[src/rtl/dtw_ref_streamer_pkg.sv]
// Shared types for the reference streamer: FSM encoding, per-pair tag layout, read timing.
// Tag travels with each read so the pair leaves the buffer already labelled {odd, last, pass}.
package dtw_ref_streamer_pkg;

    typedef enum logic [1:0] {
        ST_IDLE  = 2'd0,
        ST_ISSUE = 2'd1,
        ST_DRAIN = 2'd2
    } state_t;

    // Control half of the tag; the pass index follows it as {odd, last, pass}.
    typedef struct packed {
        logic odd;
        logic last;
    } tag_ctrl_t;

    localparam int TAG_CTRL_W = $bits(tag_ctrl_t);
    localparam int RD_LAT     = 1;
    localparam int BUF_DEPTH  = 2;

endpackage

[src/rtl/dtw_ref_streamer_if.sv]
// Reference pair stream towards the DTW compute array.
// Valid/ready: a pair transfers on m_valid_out & m_ready_in, and holds steady while stalled.
interface dtw_ref_streamer_if #(
    parameter int DATA_WIDTH = 16,
    parameter int PASS_WIDTH = 16
);
    logic                  m_valid_out;
    logic                  m_ready_in;
    logic [DATA_WIDTH-1:0] m_data_0_out;
    logic [DATA_WIDTH-1:0] m_data_1_out;
    logic                  m_odd_out;
    logic                  m_last_out;
    logic [PASS_WIDTH-1:0] m_pass_out;

    modport master (
        output m_valid_out, m_data_0_out, m_data_1_out, m_odd_out, m_last_out, m_pass_out,
        input  m_ready_in
    );

    modport slave (
        input  m_valid_out, m_data_0_out, m_data_1_out, m_odd_out, m_last_out, m_pass_out,
        output m_ready_in
    );
endinterface

[src/rtl/dtw_ref_skid_buf.sv]
// Two-entry FIFO absorbing read data in flight; head visible the cycle after push.
// Push/pop in the same cycle are allowed; flush empties it and wins over push/pop.
module dtw_ref_skid_buf
    import dtw_ref_streamer_pkg::*;
#(
    parameter int W = 8
) (
    input  logic         clk_in,
    input  logic         rst_in,
    input  logic         flush,
    input  logic         push,
    input  logic [W-1:0] push_dat,
    input  logic         pop,
    output logic [W-1:0] head_dat,
    output logic [1:0]   occ
);
    logic [W-1:0] mem [BUF_DEPTH];
    logic         wr_ptr;
    logic         rd_ptr;

    always_ff @(posedge clk_in or negedge rst_in) begin
        if (!rst_in) begin
            for (int i = 0; i < BUF_DEPTH; i++) mem[i] <= '0;
            wr_ptr <= 1'b0;
            rd_ptr <= 1'b0;
            occ    <= 2'd0;
        end else if (flush) begin
            wr_ptr <= 1'b0;
            rd_ptr <= 1'b0;
            occ    <= 2'd0;
        end else begin
            if (push) begin
                mem[wr_ptr] <= push_dat;
                wr_ptr      <= ~wr_ptr;
            end
            if (pop) rd_ptr <= ~rd_ptr;
            occ <= occ + {1'b0, push} - {1'b0, pop};
        end
    end

    assign head_dat = mem[rd_ptr];

endmodule

[src/rtl/dtw_ref_streamer.sv]
// Replays the reference memory as (2k, 2k+1) sample pairs, once per pass, for num_passes passes.
// First pair 2 cycles after start; 1 pair/cycle; reads are only issued when the skid buffer has room.
module dtw_ref_streamer
    import dtw_ref_streamer_pkg::*;
#(
    parameter int DATA_WIDTH       = 16,
    parameter int REFMEM_PTR_WIDTH = 20,
    parameter int PASS_WIDTH       = 16
) (
    input  logic                        clk_in,
    input  logic                        rst_in,
    input  logic                        start_in,
    input  logic                        abort_in,
    input  logic                        ref_load_done_in,
    input  logic [REFMEM_PTR_WIDTH-1:0] ref_len_in,
    input  logic [PASS_WIDTH-1:0]       num_passes_in,
    output logic [REFMEM_PTR_WIDTH-1:0] ref_addr_0_out,
    output logic [REFMEM_PTR_WIDTH-1:0] ref_addr_1_out,
    input  logic [DATA_WIDTH-1:0]       ref_data_0_in,
    input  logic [DATA_WIDTH-1:0]       ref_data_1_in,
    dtw_ref_streamer_if.master          m,
    output logic                        busy_out,
    output logic                        done_out,
    output logic                        err_out,
    output logic [1:0]                  dbg_state
);
    localparam int TAG_W = TAG_CTRL_W + PASS_WIDTH;
    localparam int BUF_W = TAG_W + 2 * DATA_WIDTH;
    localparam int LVL_W = $clog2(BUF_DEPTH + RD_LAT + 1) + 1;

    state_t                      state;
    logic [REFMEM_PTR_WIDTH-1:0] len_q, a0_q, addr0_q, addr1_q, a1;
    logic [PASS_WIDTH-1:0]       npass_q, pass_q, infl_pass;
    tag_ctrl_t                   infl_ctrl, head_ctrl;
    logic                        infl_q, err_q, done_q;
    logic                        cur_last, cur_odd, issue, pop;
    logic [1:0]                  occ;
    logic [LVL_W-1:0]            lvl, room;
    logic [DATA_WIDTH-1:0]       d1_cap;
    logic [BUF_W-1:0]            push_dat, head_dat;

    assign a1       = a0_q + REFMEM_PTR_WIDTH'(1);
    assign cur_last = (a0_q + REFMEM_PTR_WIDTH'(2)) >= len_q;
    assign cur_odd  = (a1 == len_q);

    // Room check counts the pair already in flight and the slot freed by this cycle's pop.
    assign pop   = m.m_valid_out & m.m_ready_in;
    assign lvl   = LVL_W'(occ) + LVL_W'(infl_q);
    assign room  = LVL_W'(BUF_DEPTH) + LVL_W'(pop);
    assign issue = (state == ST_ISSUE) && !abort_in && (lvl < room);

    assign ref_addr_0_out = issue ? a0_q : addr0_q;
    assign ref_addr_1_out = issue ? a1   : addr1_q;

    // Odd final pair reads address len on port 1; that word is not part of the reference.
    assign d1_cap   = infl_ctrl.odd ? '0 : ref_data_1_in;
    assign push_dat = {infl_ctrl, infl_pass, d1_cap, ref_data_0_in};

    dtw_ref_skid_buf #(.W(BUF_W)) u_skid (
        .clk_in   (clk_in),
        .rst_in   (rst_in),
        .flush    (abort_in),
        .push     (infl_q),
        .push_dat (push_dat),
        .pop      (pop),
        .head_dat (head_dat),
        .occ      (occ)
    );

    assign {head_ctrl, m.m_pass_out, m.m_data_1_out, m.m_data_0_out} = head_dat;
    assign m.m_odd_out   = head_ctrl.odd;
    assign m.m_last_out  = head_ctrl.last;
    assign m.m_valid_out = (occ != 2'd0);

    always_ff @(posedge clk_in or negedge rst_in) begin
        if (!rst_in) begin
            state     <= ST_IDLE;
            len_q     <= '0;
            npass_q   <= '0;
            a0_q      <= '0;
            pass_q    <= '0;
            addr0_q   <= '0;
            addr1_q   <= '0;
            infl_q    <= 1'b0;
            infl_ctrl <= '0;
            infl_pass <= '0;
            err_q     <= 1'b0;
            done_q    <= 1'b0;
        end else begin
            done_q <= 1'b0;
            infl_q <= issue;
            if (issue) begin
                infl_ctrl <= '{odd: cur_odd, last: cur_last};
                infl_pass <= pass_q;
                addr0_q   <= a0_q;
                addr1_q   <= a1;
            end
            if (abort_in) begin
                state <= ST_IDLE;
            end else begin
                unique case (state)
                    ST_IDLE: begin
                        if (start_in) begin
                            if (ref_load_done_in && ref_len_in != '0 && num_passes_in != '0) begin
                                len_q   <= ref_len_in;
                                npass_q <= num_passes_in;
                                a0_q    <= '0;
                                pass_q  <= '0;
                                err_q   <= 1'b0;
                                state   <= ST_ISSUE;
                            end else begin
                                err_q <= 1'b1;
                            end
                        end
                    end
                    ST_ISSUE: begin
                        if (issue) begin
                            if (!cur_last) begin
                                a0_q <= a0_q + REFMEM_PTR_WIDTH'(2);
                            end else if (pass_q < npass_q - PASS_WIDTH'(1)) begin
                                a0_q   <= '0;
                                pass_q <= pass_q + PASS_WIDTH'(1);
                            end else begin
                                state <= ST_DRAIN;
                            end
                        end
                    end
                    ST_DRAIN: begin
                        // Leave as the buffer empties, so done lands the cycle after the last accept.
                        if (!infl_q && (occ == 2'd0 || (occ == 2'd1 && pop))) begin
                            state  <= ST_IDLE;
                            done_q <= 1'b1;
                        end
                    end
                    default: state <= ST_IDLE;
                endcase
            end
        end
    end

    assign busy_out  = (state != ST_IDLE);
    assign done_out  = done_q;
    assign err_out   = err_q;
    assign dbg_state = state;

endmodule

[src/flat_wrapper.sv]
// flat-port wrapper written by rule: the top's interface ports become plain ports
module dtw_ref_streamer_flat import dtw_ref_streamer_pkg::*;
#(
    parameter int DATA_WIDTH       = 16,
    parameter int REFMEM_PTR_WIDTH = 20,
    parameter int PASS_WIDTH       = 16
)
  (clk_in, rst_in, start_in, abort_in, ref_load_done_in, ref_len_in, num_passes_in, ref_addr_0_out, ref_addr_1_out, ref_data_0_in, ref_data_1_in, busy_out, done_out, err_out, dbg_state, m_m_valid_out, m_m_data_0_out, m_m_data_1_out, m_m_odd_out, m_m_last_out, m_m_pass_out, m_m_ready_in);
  dtw_ref_streamer_if #(.DATA_WIDTH(DATA_WIDTH), .PASS_WIDTH(PASS_WIDTH)) m_i ();
  input  logic clk_in;
  input  logic rst_in;
  input  logic start_in;
  input  logic abort_in;
  input  logic ref_load_done_in;
  input  logic [REFMEM_PTR_WIDTH-1:0] ref_len_in;
  input  logic [PASS_WIDTH-1:0] num_passes_in;
  output logic [REFMEM_PTR_WIDTH-1:0] ref_addr_0_out;
  output logic [REFMEM_PTR_WIDTH-1:0] ref_addr_1_out;
  input  logic [DATA_WIDTH-1:0] ref_data_0_in;
  input  logic [DATA_WIDTH-1:0] ref_data_1_in;
  output logic busy_out;
  output logic done_out;
  output logic err_out;
  output logic [1:0] dbg_state;
  output wire logic [$bits(m_i.m_valid_out)-1:0] m_m_valid_out;
  output wire logic [$bits(m_i.m_data_0_out)-1:0] m_m_data_0_out;
  output wire logic [$bits(m_i.m_data_1_out)-1:0] m_m_data_1_out;
  output wire logic [$bits(m_i.m_odd_out)-1:0] m_m_odd_out;
  output wire logic [$bits(m_i.m_last_out)-1:0] m_m_last_out;
  output wire logic [$bits(m_i.m_pass_out)-1:0] m_m_pass_out;
  input wire logic [$bits(m_i.m_ready_in)-1:0] m_m_ready_in;
  assign m_m_valid_out = m_i.m_valid_out;
  assign m_m_data_0_out = m_i.m_data_0_out;
  assign m_m_data_1_out = m_i.m_data_1_out;
  assign m_m_odd_out = m_i.m_odd_out;
  assign m_m_last_out = m_i.m_last_out;
  assign m_m_pass_out = m_i.m_pass_out;
  assign m_i.m_ready_in = m_m_ready_in;
  dtw_ref_streamer #(.DATA_WIDTH(DATA_WIDTH), .REFMEM_PTR_WIDTH(REFMEM_PTR_WIDTH), .PASS_WIDTH(PASS_WIDTH)) u_core (.clk_in(clk_in), .rst_in(rst_in), .start_in(start_in), .abort_in(abort_in), .ref_load_done_in(ref_load_done_in), .ref_len_in(ref_len_in), .num_passes_in(num_passes_in), .ref_addr_0_out(ref_addr_0_out), .ref_addr_1_out(ref_addr_1_out), .ref_data_0_in(ref_data_0_in), .ref_data_1_in(ref_data_1_in), .m(m_i), .busy_out(busy_out), .done_out(done_out), .err_out(err_out), .dbg_state(dbg_state));
endmodule
[config.mk]
export PLATFORM = ihp-sg13g2
export DESIGN_NAME = dtw_ref_streamer_flat
export DESIGN_NICKNAME = d
export VERILOG_FILES = /design/src/rtl/dtw_ref_streamer_pkg.sv /design/src/rtl/dtw_ref_streamer_if.sv /design/src/rtl/dtw_ref_skid_buf.sv /design/src/rtl/dtw_ref_streamer.sv /design/src/flat_wrapper.sv
export SDC_FILE = /design/constraint.sdc
export NUM_CORES = 1
export LEC_CHECK = 0
export BUFFER_PORTS_ARGS = -buffer_cell sg13g2_buf_2
export CAP_MARGIN = 30
export CORE_MARGIN = 20
export CORE_UTILIZATION = 53
export CTS_CLUSTER_DIAMETER = 40
export DETAILED_ROUTE_END_ITERATION = 7
export GPL_TIMING_DRIVEN = 1
export PLACE_DENSITY = 0.79
export SLEW_MARGIN = 20
export SYNTH_ARGS = -nofsm -noshare
export SYNTH_HDL_FRONTEND = slang
export SYNTH_HIERARCHICAL = 1
export SYNTH_SLANG_ARGS = --single-unit
[constraint.sdc]
create_clock -name clk_in -period 2.1 [get_ports clk_in]
set_clock_uncertainty 0.15 [all_clocks]
set_input_delay 0.21 -clock clk_in [delete_from_list [all_inputs] [get_ports clk_in]]
set_output_delay 0.21 -clock clk_in [all_outputs]
set_load 0.03 [all_outputs]
Word-level counts from Yosys, hierarchy flattened
Index checks and enable logic that the tools add are counted.
{ "classes": {"add_sub_neg": 8, "magnitude_cmp": 6, "eq_ne": 16, "n_mux": 38, "bitwise": 6, "n_reduce_logical": 25} }
{ "op_table": {"columns": ["cell", "count"], "rows": [
  ["$mux W50", 4],
  ["$mux W20", 7],
  ["$bwmux W100", 1],
  ["$mux W16", 6],
  ["$demux W50 S1", 1],
  ["$pmux W20 S2", 1],
  ["$pmux W16 S2", 1],
  ["$add A20 B1 Y20 const B", 1],
  ["$add A20 B2 Y20 const B", 1],
  ["$eq A20 B20 Y1", 1],
  ["$ge A20 B20 Y1", 1],
  ["$reduce_bool A20 Y1", 1],
  ["$add A16 B1 Y16 const B", 1],
  ["$lt A16 B16 Y1", 1],
  ["$mux W2", 8],
  ["$reduce_bool A16 Y1", 1],
  ["$sub A16 B1 Y16 const B", 1],
  ["$ne A3 B2 Y1 const B", 4],
  ["$reduce_and A6 Y1", 2],
  ["$reduce_bool A2 Y1", 5],
  ["$ne A3 B3 Y1 const B", 3],
  ["$mux W1", 8],
  ["$logic_and A1 B1 Y1", 7],
  ["$reduce_and A7 Y1", 1],
  ["21 further kinds", 31]
]} }
{ "totals": {"regBits": 239, "inputBits": 74} }

Depth between registers and ports, before layout
Gate-level depths: netlist (run 1).
{ "logic_depth": {"word_depth": 8, "mapped_depth": 16, "depth_no_buf": 12} }

By module
Netlist (run 1), hierarchy kept.
{ "by_module_without_submodules": {"columns": ["mod", "instances", "cells_per_inst", "area_per_inst_um2"], "rows": [
  ["dtw_ref_streamer", 1, 941, 14486.4],
  ["dtw_ref_skid_buf", 1, 287, 8219.2]
]} }

Worst setup path before layout (run 1)
OpenSTA, ideal clock, no wires.
{ "synth_path": {"path_kind": "register to register", "startpoint": "register u_core.a0_q[3]", "endpoint": "register u_core.pass_q[11]", "setup_ps": 117, "arrival_ps": 1968, "t_required_ps": 1833, "path_slack_ps": -134, "stages_incl_launch_ff": 14, "synth_period_minus_slack_ps": 2234, "cell_sequence": "dfrbpq_1 -> buf_8 -> nand3_1 -> buf_4 -> nor4_2 -> mux2_1 -> a221oi_1 -> nand3_1 -> a21o_1 -> a21o_1 -> a221oi_1 -> buf_4 -> and2_1 -> a21o_1"} }
{ "synth_via": {"elab_chain_len": 4} }
{ "synth_lines": {"columns": ["item", "line_no", "source"], "rows": [
  ["from (decl)", "dtw_ref_streamer.sv:32", "logic [REFMEM_PTR_WIDTH-1:0] len_q, a0_q, addr0_q, addr1_q, a1;"],
  ["from (signal assigned)", "dtw_ref_streamer.sv:119", "a0_q <= a0_q + REFMEM_PTR_WIDTH'(2);"],
  ["$add A20 B2 Y20", "dtw_ref_streamer.sv:43", "assign cur_last = (a0_q + REFMEM_PTR_WIDTH'(2)) >= len_q;"],
  ["$ge A20 B20 Y1", "dtw_ref_streamer.sv:43", null],
  ["$ne A2 B1 Y1 (no source line)", null, null],
  ["$reduce_and A7 Y1 (no source line)", null, null],
  ["to (signal assigned)", "dtw_ref_streamer.sv:122", "pass_q <= pass_q + PASS_WIDTH'(1);"],
  ["to (decl)", "dtw_ref_streamer.sv:33", "logic [PASS_WIDTH-1:0] npass_q, pass_q, infl_pass;"]
]} }
Every way passes these cells.
A chain may end at the register's enable or synchronous reset.

Worst setup path in the final report (run 1)
{ "layout_path": {"startpoint": "register u_core.a0_q[3]", "endpoint": "register u_core.pass_q[5]"} }
The elaborated chain is that of the path after synthesis.

==> impl_metrics.py, run 1 <==
metrics = {
    "synth": {
        "synth.top_cell.area_share_pct": 51.3,
        "synth_area_leader_cell": "dfrbpq_1",
        "synth_ff_type": "dfrbpq_1",
        "syn_area_um2": 22700,
        "syn_area_per_cell_um2": 18.5,
        "synthTopCellsByArea": "dfrbpq_1 (51%), mux2_1 (16%), o21ai_1 (4.4%)",
        "yosysWarnings": 5,
        "synthesis.nets": 1302,
        "yosys.cell_types.count": 33,
        "synth_common_cells": "dfrbpq_1 (238), mux2_1 (199), o21ai_1 (110), nand2_1 (94), buf_1 (73)",
        "synth_seq_area_share_pct": 51.3,
        "synthMostInstantiatedCell": "dfrbpq_1",
        "netlist_instances": 1228,
        "ys_ff_latch": 238,
    },
    "sta": {
        "worst_pin_slew_ns": 0.400,
        "fin_setup_tns_ns": -6.08,
        "drv_fanout": 0,
        "slew_violations": 0,
        "period_share_pct": 110,
        "max_freq_ghz": 0.431,
        "rsz0062_at_grt": "yes",
        "hold_violations": 0,
        "postLayoutSetupSlackWorst_ns": -0.220,
        "fin_crit_ns": 2.32,
        "relSlewSlack_pct": 84.0,
        "finalSetupViolCount": 38,
    },
    "status": {
        "violations": "setup timing",
        "status": "finished, violations left",
    },
    "power_and_ir_drop": {
        "switching_share_pct": 27.1,
        "pwr-share-clk_pct": 26.8,
        "p_per_area_nw_per_um2": 661,
        "total_leakage_power_nw": 1060,
        "internal_power_mw": 14.1,
        "p_total_mw": 19.3,
        "switchingPower_mw": 5.24,
        "vdd_ir_drop_max_mv": 7.68,
        "power_frac_comb_pct": 28.9,
        "sequentialPowerShare_pct": 44.3,
    },
    "min_path": {
        "min-delay-path-class": "input port to register",
    },
    "floorplan": {
        "start_util_pct": 53.9,
        "io-pin-count": 170,
        "coreArea_um2": 42100,
        "die_x_um": 247,
        "chipHeight_um": 247,
        "die_area_um2": 61000,
        "rows": 54,
        "nWellTaps": 0,
    },
    "global_routing": {
        "use_metal2_pct": 25.8,
        "overflow": 0,
        "grt-busiest-layer": "Metal2",
        "grt_max_degree": 9,
        "global_route.usage.metal3_pct": 16.3,
        "metal4_usage_pct": 0.242,
        "grt_pass1_wl_um": 75200,
        "antenna_found_initial": 0,
        "grt_pass1_vias": 10796,
        "grtUsageTotal_pct": 10.3,
    },
    "finish": {
        "nNetsFinal": 1742,
        "drive_above_1_share_pct": 20.7,
        "area_delta_synth_final_pct": 28.9,
        "n_antenna_cell": 0,
        "n_fill_cell": 1819,
        "post-route-util_pct": 69.5,
        "fin_cells": 1694,
    },
    "clocking": {
        "clk_pin_slew_worst_paths_ns": 0.03,
        "clkLatencyLatePin_ns": 0.31,
        "htree_levels": 3,
        "cts_tree": "done",
        "cts_buffers": 48,
        "root_buffer": "buf_8",
        "clkSinkCount": 238,
        "cts_buffer_depth": 3,
    },
    "worst_setup_path": {
        "path_max_fanout": 8,
        "required_ns": 2.13,
        "endpoint_kind": "register",
        "startpoint_type": "register",
        "arrival_ns": 2.35,
        "timing_worst_setup_path_type": "register to register",
    },
    "place": {
        "dp.final_hpwl_um": 36100,
        "gp_congestion": 0.562,
        "place_ws_ns": -0.176,
        "dp_cells": 1524,
        "portBuffers": 169,
    },
    "route": {
        "ant_nets": 0,
        "via_count": 10734,
        "routedWlPerCell_um": 29.3,
        "wirelength_um": 49600,
        "drt_iter0_markers": 762,
        "drt-vias-per-instance": 6.34,
        "firstDrtPassIters": 5,
        "drcViolationCount": 0,
    },
    "run": {
        "max_cap_viol_count": 0,
    },
}
cells in the final DEF (no fill, tap or decap), types with 35 or more instances in the layout:
cell type	synthesis	layout
dfrbpq_1	238	236
buf_1	73	212
buf_2	26	201
mux2_1	199	199
o21ai_1	110	110
nand2_1	94	93
inv_1	48	58
nor2_1	65	58
dlygate4sd3_1	0	55
buf_16	0	46
a22oi_1	42	42
nor2b_1	35	35
power groups by stage:
stage	clock [mW]	sequential (mW)	combinational, mW
2_1_floorplan	0	8.32	3.64
3_3_place_gp	0	8.54	4.98
3_5_place_dp	0	8.60	5.09
4_1_cts	5.18	8.56	5.37
5_1_grt	5.37	8.68	5.99
6_report	5.18	8.57	5.59
per-layer routing:
metal   up-vias  wire, um
Metal4        2      1880
Metal1     5390         -
Metal2     5027     25700
Metal3      315     22000
Metal5        -         4
logic make-up after synthesis:
kind of cell,Yosys count,synth area share [%]
and+or+nand+nor,369,14.7
muxes,199,15.9
AOI/OAI and AO/OA,225,9.85
DFF,238,51.3
buffers and inverters,167,6.26
xor gates and xnor gates,30,1.92
worst paths after layout:
kind,startpoint,end,slack [ns],cells after the start
max,u_core/a0_q[3],u_core/pass_q[5],-0.22,15
min,ref_data_1_in[15],u_core/u_skid/mem[31],0.03,3
max reg2reg,u_core/a0_q[3],u_core/pass_q[5],-0.22,15
min reg2reg,u_core/addr1_q[2],u_core/addr1_q[2],0.15,2
max in group asynchronous,rst_in,u_core/addr0_q[5],1.03,4
min in group asynchronous,rst_in,u_core/npass_q[0],0.22,2
stage by stage:
stage	instance area, um2	hold WS (ns)
after floorplan	22700	0.116
after global placement	25100	0.114
after detailed placement	25100	0.130
after CTS	28900	0.00770
after global routing	29300	0.00974
final	29300	0.0288
cell type report:
cell class / count / area (um2) / area share (%)
inverter: 49 / 272 / 0.930
clock inverter: 19 / 131 / 0.446
timing repair buffer: 508 / 5040 / 17.2
sequential: 238 / 11700 / 39.8
multi-input combinational: 823 / 9820 / 33.6
clock buffer: 57 / 2350 / 8.01
worst max-delay path, stage by stage, from the launching register on:
cell and delay (ns):
dfrbpq_2 0.18, nand3_1 0.12, buf_4 0.11, buf_8 0.07, buf_1 0.07, nor4_2 0.16, mux2_1 0.20, a221oi_1 0.12
nand3_1 0.10, a21o_1 0.15, a21o_1 0.13, a221oi_1 0.14, buf_4 0.17, buf_8 0.10, and3_1 0.13, o21ai_1 0.07
sequential cells by signal, summed over array words and instances, names as in the netlist:
| name | flops |
|---|---|
| u_core/u_skid/mem | 100 |
| u_core/addr0_q | 20 |
| u_core/addr1_q | 20 |
| u_core/len_q | 20 |
| u_core/a0_q | 19 |
| u_core/infl_pass | 16 |
| u_core/npass_q | 16 |
| u_core/pass_q | 16 |
| u_core/dbg_state | 2 |
| u_core/infl_ctrl | 2 |
| u_core/u_skid/occ | 2 |
| u_core/done_out | 1 |
| u_core/err_out | 1 |
| u_core/infl_q | 1 |
| u_core/u_skid/rd_ptr | 1 |
| u_core/u_skid/wr_ptr | 1 |
timing repair:
action                                  4_1_cts  5_1_grt
hold buffers                                 54        1
endpoints found under the hold margin        70        1
resized for setup                            37       44
pin swaps                                    16        9
setup buffers                                25       19
endpoints found under the setup margin       66       96
Note: power is estimated with default switching activity, not from simulation.
==> run 2: changes to the inputs <==
- CORE_UTILIZATION: 53 -> 45
- PLACE_DENSITY: 0.79 -> 0.68
==> impl_metrics.py, run 2 (synthesis results as in run 1) <==
metrics = {
    "status": {
        "status": "finished, violations left",
        "violations": "setup timing",
    },
    "clocking": {
        "clkLatencyLatePin_ns": 0.31,
        "root_buffer": "buf_8",
        "cts_buffers": 49,
        "clkSinkCount": 238,
        "cts_tree": "done",
        "htree_levels": 3,
        "clk_pin_slew_worst_paths_ns": 0.02,
        "cts_buffer_depth": 3,
    },
    "power_and_ir_drop": {
        "sequentialPowerShare_pct": 45.0,
        "pwr-share-clk_pct": 25.8,
        "power_frac_comb_pct": 29.2,
        "total_leakage_power_nw": 1490,
        "switching_share_pct": 26.8,
        "internal_power_mw": 13.9,
        "switchingPower_mw": 5.10,
        "p_per_area_nw_per_um2": 657,
        "p_total_mw": 19.0,
        "vdd_ir_drop_max_mv": 12.9,
    },
    "sta": {
        "fin_crit_ns": 2.28,
        "rsz0062_at_grt": "yes",
        "hold_ws_ns": 0.0353,
        "finalSetupViolCount": 37,
        "worst_pin_slew_ns": 0.317,
        "period_share_pct": 109,
        "drv_fanout": 0,
        "postLayoutSetupSlackWorst_ns": -0.180,
        "max_freq_ghz": 0.439,
        "relSlewSlack_pct": 87.4,
        "slew_violations": 0,
        "hold_violations": 0,
    },
    "route": {
        "routedWlPerCell_um": 28.0,
        "drt_iter0_markers": 448,
        "firstDrtPassIters": 4,
        "drt-vias-per-instance": 6.06,
        "ant_nets": 0,
        "drcViolationCount": 0,
        "via_count": 10257,
        "wirelength_um": 47400,
    },
    "floorplan": {
        "start_util_pct": 46.2,
        "coreArea_um2": 49100,
        "die_x_um": 265,
        "nWellTaps": 0,
        "rows": 58,
        "io-pin-count": 170,
        "chipHeight_um": 265,
        "die_area_um2": 70000,
    },
    "global_routing": {
        "grtUsageTotal_pct": 8.69,
        "antenna_found_initial": 0,
        "grt_max_degree": 9,
        "overflow": 0,
        "grt_pass1_vias": 10704,
        "grt_pass1_wl_um": 72500,
    },
    "finish": {
        "post-route-util_pct": 58.9,
        "largest_register": "u_core/u_skid/mem",
        "layout_common_cells": "dfrbpq_1 (235), buf_1 (225), mux2_1 (199), buf_2 (198), o21ai_1 (110)",
        "final_cell_area_um2": 29000,
        "n_antenna_cell": 0,
        "area_delta_synth_final_pct": 27.6,
        "largest_register_ffs": 100,
        "nNetsFinal": 1746,
        "drive_above_1_share_pct": 19.5,
        "final_common_cell": "dfrbpq_1",
    },
    "min_path": {
        "min-delay-path-class": "input port to asynchronous set/reset pin",
    },
    "worst_setup_path": {
        "endpoint_kind": "register",
        "arrival_ns": 2.31,
        "required_ns": 2.13,
        "path_max_fanout": 7,
        "timing_worst_setup_path_type": "register to register",
        "startpoint_type": "register",
    },
    "place": {
        "dp.final_hpwl_um": 36800,
        "postPlaceCellArea_um2": 25200,
        "gp_congestion": 0.515,
        "portBuffers": 169,
    },
    "run": {
        "max_cap_viol_count": 0,
    },
}
[run 2: final timing paths]
check / startpoint / endpoint / slack (ns) / depth (start not counted)
worst max register to register: u_core/a0_q[9] / u_core/pass_q[9] / -0.18 / 14
min in group clk_in: m_m_ready_in / u_core/done_out / 0.04 / 3
worst min-delay path: rst_in / u_core/len_q[4] / 0.04 / 1
worst max-delay path: u_core/a0_q[9] / u_core/pass_q[9] / -0.18 / 14
worst min register to register: u_core/addr0_q[0] / u_core/addr0_q[0] / 0.13 / 1
max in group asynchronous: rst_in / u_core/u_skid/mem[10] / 1.11 / 4
[run 2: power by group through the flow]
stage / Combinational [mW] / Clock [mW] / Sequential, mW
floorplan: 3.64 / 0 / 8.32
global placement: 5.06 / 0 / 8.55
detailed placement: 5.13 / 0 / 8.60
CTS: 5.33 / 4.94 / 8.56
global route: 6.00 / 5.11 / 8.68
finish: 5.56 / 4.91 / 8.55
[run 2: metal layers]
metal	global-route usage [%]	up-vias	routed length (um)
Metal5	0	-	0
Metal1	-	5391	-
Metal4	0.0930	0	966
Metal2	20.4	4681	23900
Metal3	14.8	185	22500
[run 2: final cells by class]
type,instances,area (um2)
Fill cell,2480,20200
Multi-Input combinational cell,823,9750
Clock buffer,54,2210
Inverter,49,272
Timing Repair Buffer,511,4930
Sequential cell,238,11700
Clock inverter,18,138
[run 2: through the flow]
step / instances / worst slack (ns) / TNS, ns
6_report: 1693 / -0.180 / -3.98
5_1_grt: 1693 / -0.347 / -10.44
4_1_cts: 1681 / -0.118 / -2.75
3_5_place_dp: 1536 / -0.252 / -5.73
3_3_place_gp: 1536 / -0.196 / -4.34
2_1_floorplan: 1228 / -0.114 / -2.30
[run 2: repair_timing]
| action | in CTS | in global routing |
|---|---|---|
| setup buffers | 20 | 12 |
| pin swaps | 10 | 30 |
| hold endpoints to repair | 70 | 0 |
| gates resized for setup | 19 | 46 |
| hold buffers | 53 | 0 |
| setup endpoints to repair | 56 | 70 |
[run 2: worst max-delay path: stages (launching register included)]
cell	delay [ns]
dfrbpq_1	0.18
nand3_1	0.14
buf_4	0.12
or3_1	0.18
buf_4	0.11
nor2_1	0.09
nand2_1	0.07
a221oi_1	0.17
nand3_1	0.17
a21o_1	0.16
a221oi_1	0.16
buf_4	0.17
buf_8	0.09
and2_2	0.11
a21o_1	0.10
==> run 3: changes to the inputs <==
- CELL_PAD_IN_SITES_DETAIL_PLACEMENT: not set -> 0
- CELL_PAD_IN_SITES_GLOBAL_PLACEMENT: not set -> 1
- CORE_UTILIZATION: 45 -> 43
- PLACE_DENSITY: 0.68 -> 0.78
- SETUP_SLACK_MARGIN: not set -> 0.15
==> impl_metrics.py, run 3 (synthesis results as in run 1) <==
metrics = {
    "status": {
        "status": "finished, violations left",
        "violations": "setup timing",
    },
    "run": {
        "max_cap_viol_count": 0,
    },
    "clocking": {
        "clk_pin_slew_worst_paths_ns": 0.03,
        "clkLatencyLatePin_ns": 0.32,
        "cts_buffer_depth": 3,
        "cts_buffers": 54,
        "clkSinkCount": 238,
        "root_buffer": "buf_8",
        "htree_levels": 3,
        "cts_tree": "done",
    },
    "sta": {
        "fin_crit_ns": 2.25,
        "slew_violations": 0,
        "hold_violations": 0,
        "relSlewSlack_pct": 87.3,
        "hold_ws_ns": 0.0292,
        "fin_setup_tns_ns": -3.84,
        "worst_pin_slew_ns": 0.317,
        "drv_fanout": 0,
        "finalSetupViolCount": 38,
        "rsz0062_at_grt": "yes",
        "postLayoutSetupSlackWorst_ns": -0.153,
        "period_share_pct": 107,
        "max_freq_ghz": 0.444,
    },
    "worst_setup_path": {
        "slowest_stage": "mux2_1",
        "crit_family": "compound AO/OA/AOI/OAI gates",
        "endpoint_kind": "register",
        "r2r-end": "u_core/pass_q[0]",
        "crit_path_cell_trace": "buf_2 -> nand4_1 -> buf_2 -> nor4_2 -> mux2_1 -> a221oi_1 -> nand3_1 -> a21o_1 -> a21o_1 -> a221oi_1 -> buf_4 -> buf_8 -> o21ai_1 -> mux2_1",
        "rr_worst_depth": 14,
        "cpPeakStageDelay_ns": 0.19,
        "r2r_setup_slack_ns": -0.15,
        "startpoint_type": "register",
        "arrival_ns": 2.31,
        "rr_startpoint": "u_core/a0_q[11]",
        "timing_worst_setup_path_type": "register to register",
        "cp_num_buf_inv": 4,
        "required_ns": 2.15,
        "path_max_fanout": 8,
    },
    "floorplan": {
        "rows": 60,
        "die_x_um": 270,
        "chipHeight_um": 270,
        "io-pin-count": 170,
        "die_area_um2": 72800,
        "nWellTaps": 0,
        "coreArea_um2": 52000,
        "start_util_pct": 43.6,
    },
    "route": {
        "wirelength_um": 51300,
        "routedWlPerCell_um": 28.4,
        "drt_iter0_markers": 452,
        "drcViolationCount": 0,
        "drt-vias-per-instance": 5.88,
        "via_count": 10626,
        "ant_nets": 0,
        "firstDrtPassIters": 4,
    },
    "global_routing": {
        "overflow": 0,
        "grt_pass1_vias": 11010,
        "antenna_found_initial": 0,
        "grtUsageTotal_pct": 8.83,
        "grt_max_degree": 9,
        "grt_pass1_wl_um": 76500,
    },
    "place": {
        "dp_cells": 1559,
        "postPlaceCellArea_um2": 25400,
        "place_ws_ns": -0.127,
        "dp.final_hpwl_um": 37500,
        "gp_congestion": 0.538,
        "portBuffers": 169,
    },
    "finish": {
        "n_antenna_cell": 0,
        "layout_common_cells": "buf_1 (276), dfrbpq_1 (230), buf_2 (205), mux2_1 (199), o21ai_1 (110)",
        "area_delta_synth_final_pct": 38.2,
        "largest_register": "u_core/u_skid/mem",
        "final_cell_area_um2": 31400,
        "final_common_cell": "buf_1",
        "n_fill_cell": 2528,
        "fin_cells": 1807,
        "nNetsFinal": 1846,
        "largest_register_ffs": 100,
        "drive_above_1_share_pct": 22.4,
    },
    "power_and_ir_drop": {
        "total_leakage_power_nw": 1580,
        "vdd_ir_drop_max_mv": 11.7,
        "p_per_area_nw_per_um2": 661,
    },
    "min_path": {
        "min-delay-path-class": "input port to register",
        "hold_end": "u_core/u_skid/mem[71]",
        "holdCritStartpoint": "ref_data_1_in[5]",
        "min_path_cells": 3,
    },
}
[run 3: worst max path at each step]
| stage | startpoint | to | cells after the start |
|---|---|---|---|
| 5_1_grt | u_core/a0_q[11] | u_core/pass_q[8] | 14 |
| 3_5_place_dp | u_core/a0_q[3] | u_core/pass_q[0] | 13 |
| 6_report | u_core/a0_q[11] | u_core/pass_q[0] | 14 |
| 4_1_cts | u_core/a0_q[1] | u_core/pass_q[0] | 13 |
| 2_1_floorplan | u_core/a0_q[3] | u_core/pass_q[11] | 13 |
| 3_3_place_gp | u_core/a0_q[3] | u_core/pass_q[3] | 13 |
[run 3: worst reg2reg max path: cells and delay by family (launching register included)]
kind            cells  stage delay [ns]
compound gates      5             0.61
buf+inv             4             0.49
simple gates        3             0.37
mux                 2             0.32
flops               1             0.18
[run 3: through the flow]
step	util, %	power, mW
floorplan	-	12.0
global placement	48.9	13.7
detailed placement	48.9	13.8
CTS	57.8	20.3
global route	60.3	21.6
finish	60.3	20.7
[run 3: area by class of cell]
cell class / instances / area, um2 / share of cell area, %
Timing Repair Buffer: 606 / 6590 / 21.0
Inverter: 49 / 274 / 0.873
Sequential cell: 238 / 11700 / 37.2
Clock buffer: 71 / 2920 / 9.29
Clock inverter: 20 / 149 / 0.474
Multi-Input combinational cell: 823 / 9780 / 31.2
[run 3: where the power goes]
part	internal, mW	switching, mW
Sequential	8.00	0.555
Clock	4.45	1.76
Combinational	2.84	3.14
Total	15.3	5.45
[run 3: what timing repair did]
item / CTS / global route
hold buffers: 56 / 2
pin swaps: 25 / 38
setup buffers: 56 / 43
gates cloned: 0 / 0
setup endpoints to repair: 66 / 108
resized for setup: 44 / 129
hold endpoints to repair: 73 / 2
[run 3: routing by layer]
metal	wire, um	vias to the layer above	GRT usage (%)
Metal1	-	5618	-
Metal5	0	-	0
Metal2	26500	4865	20.7
Metal3	24000	143	15.1
Metal4	872	0	0.0831
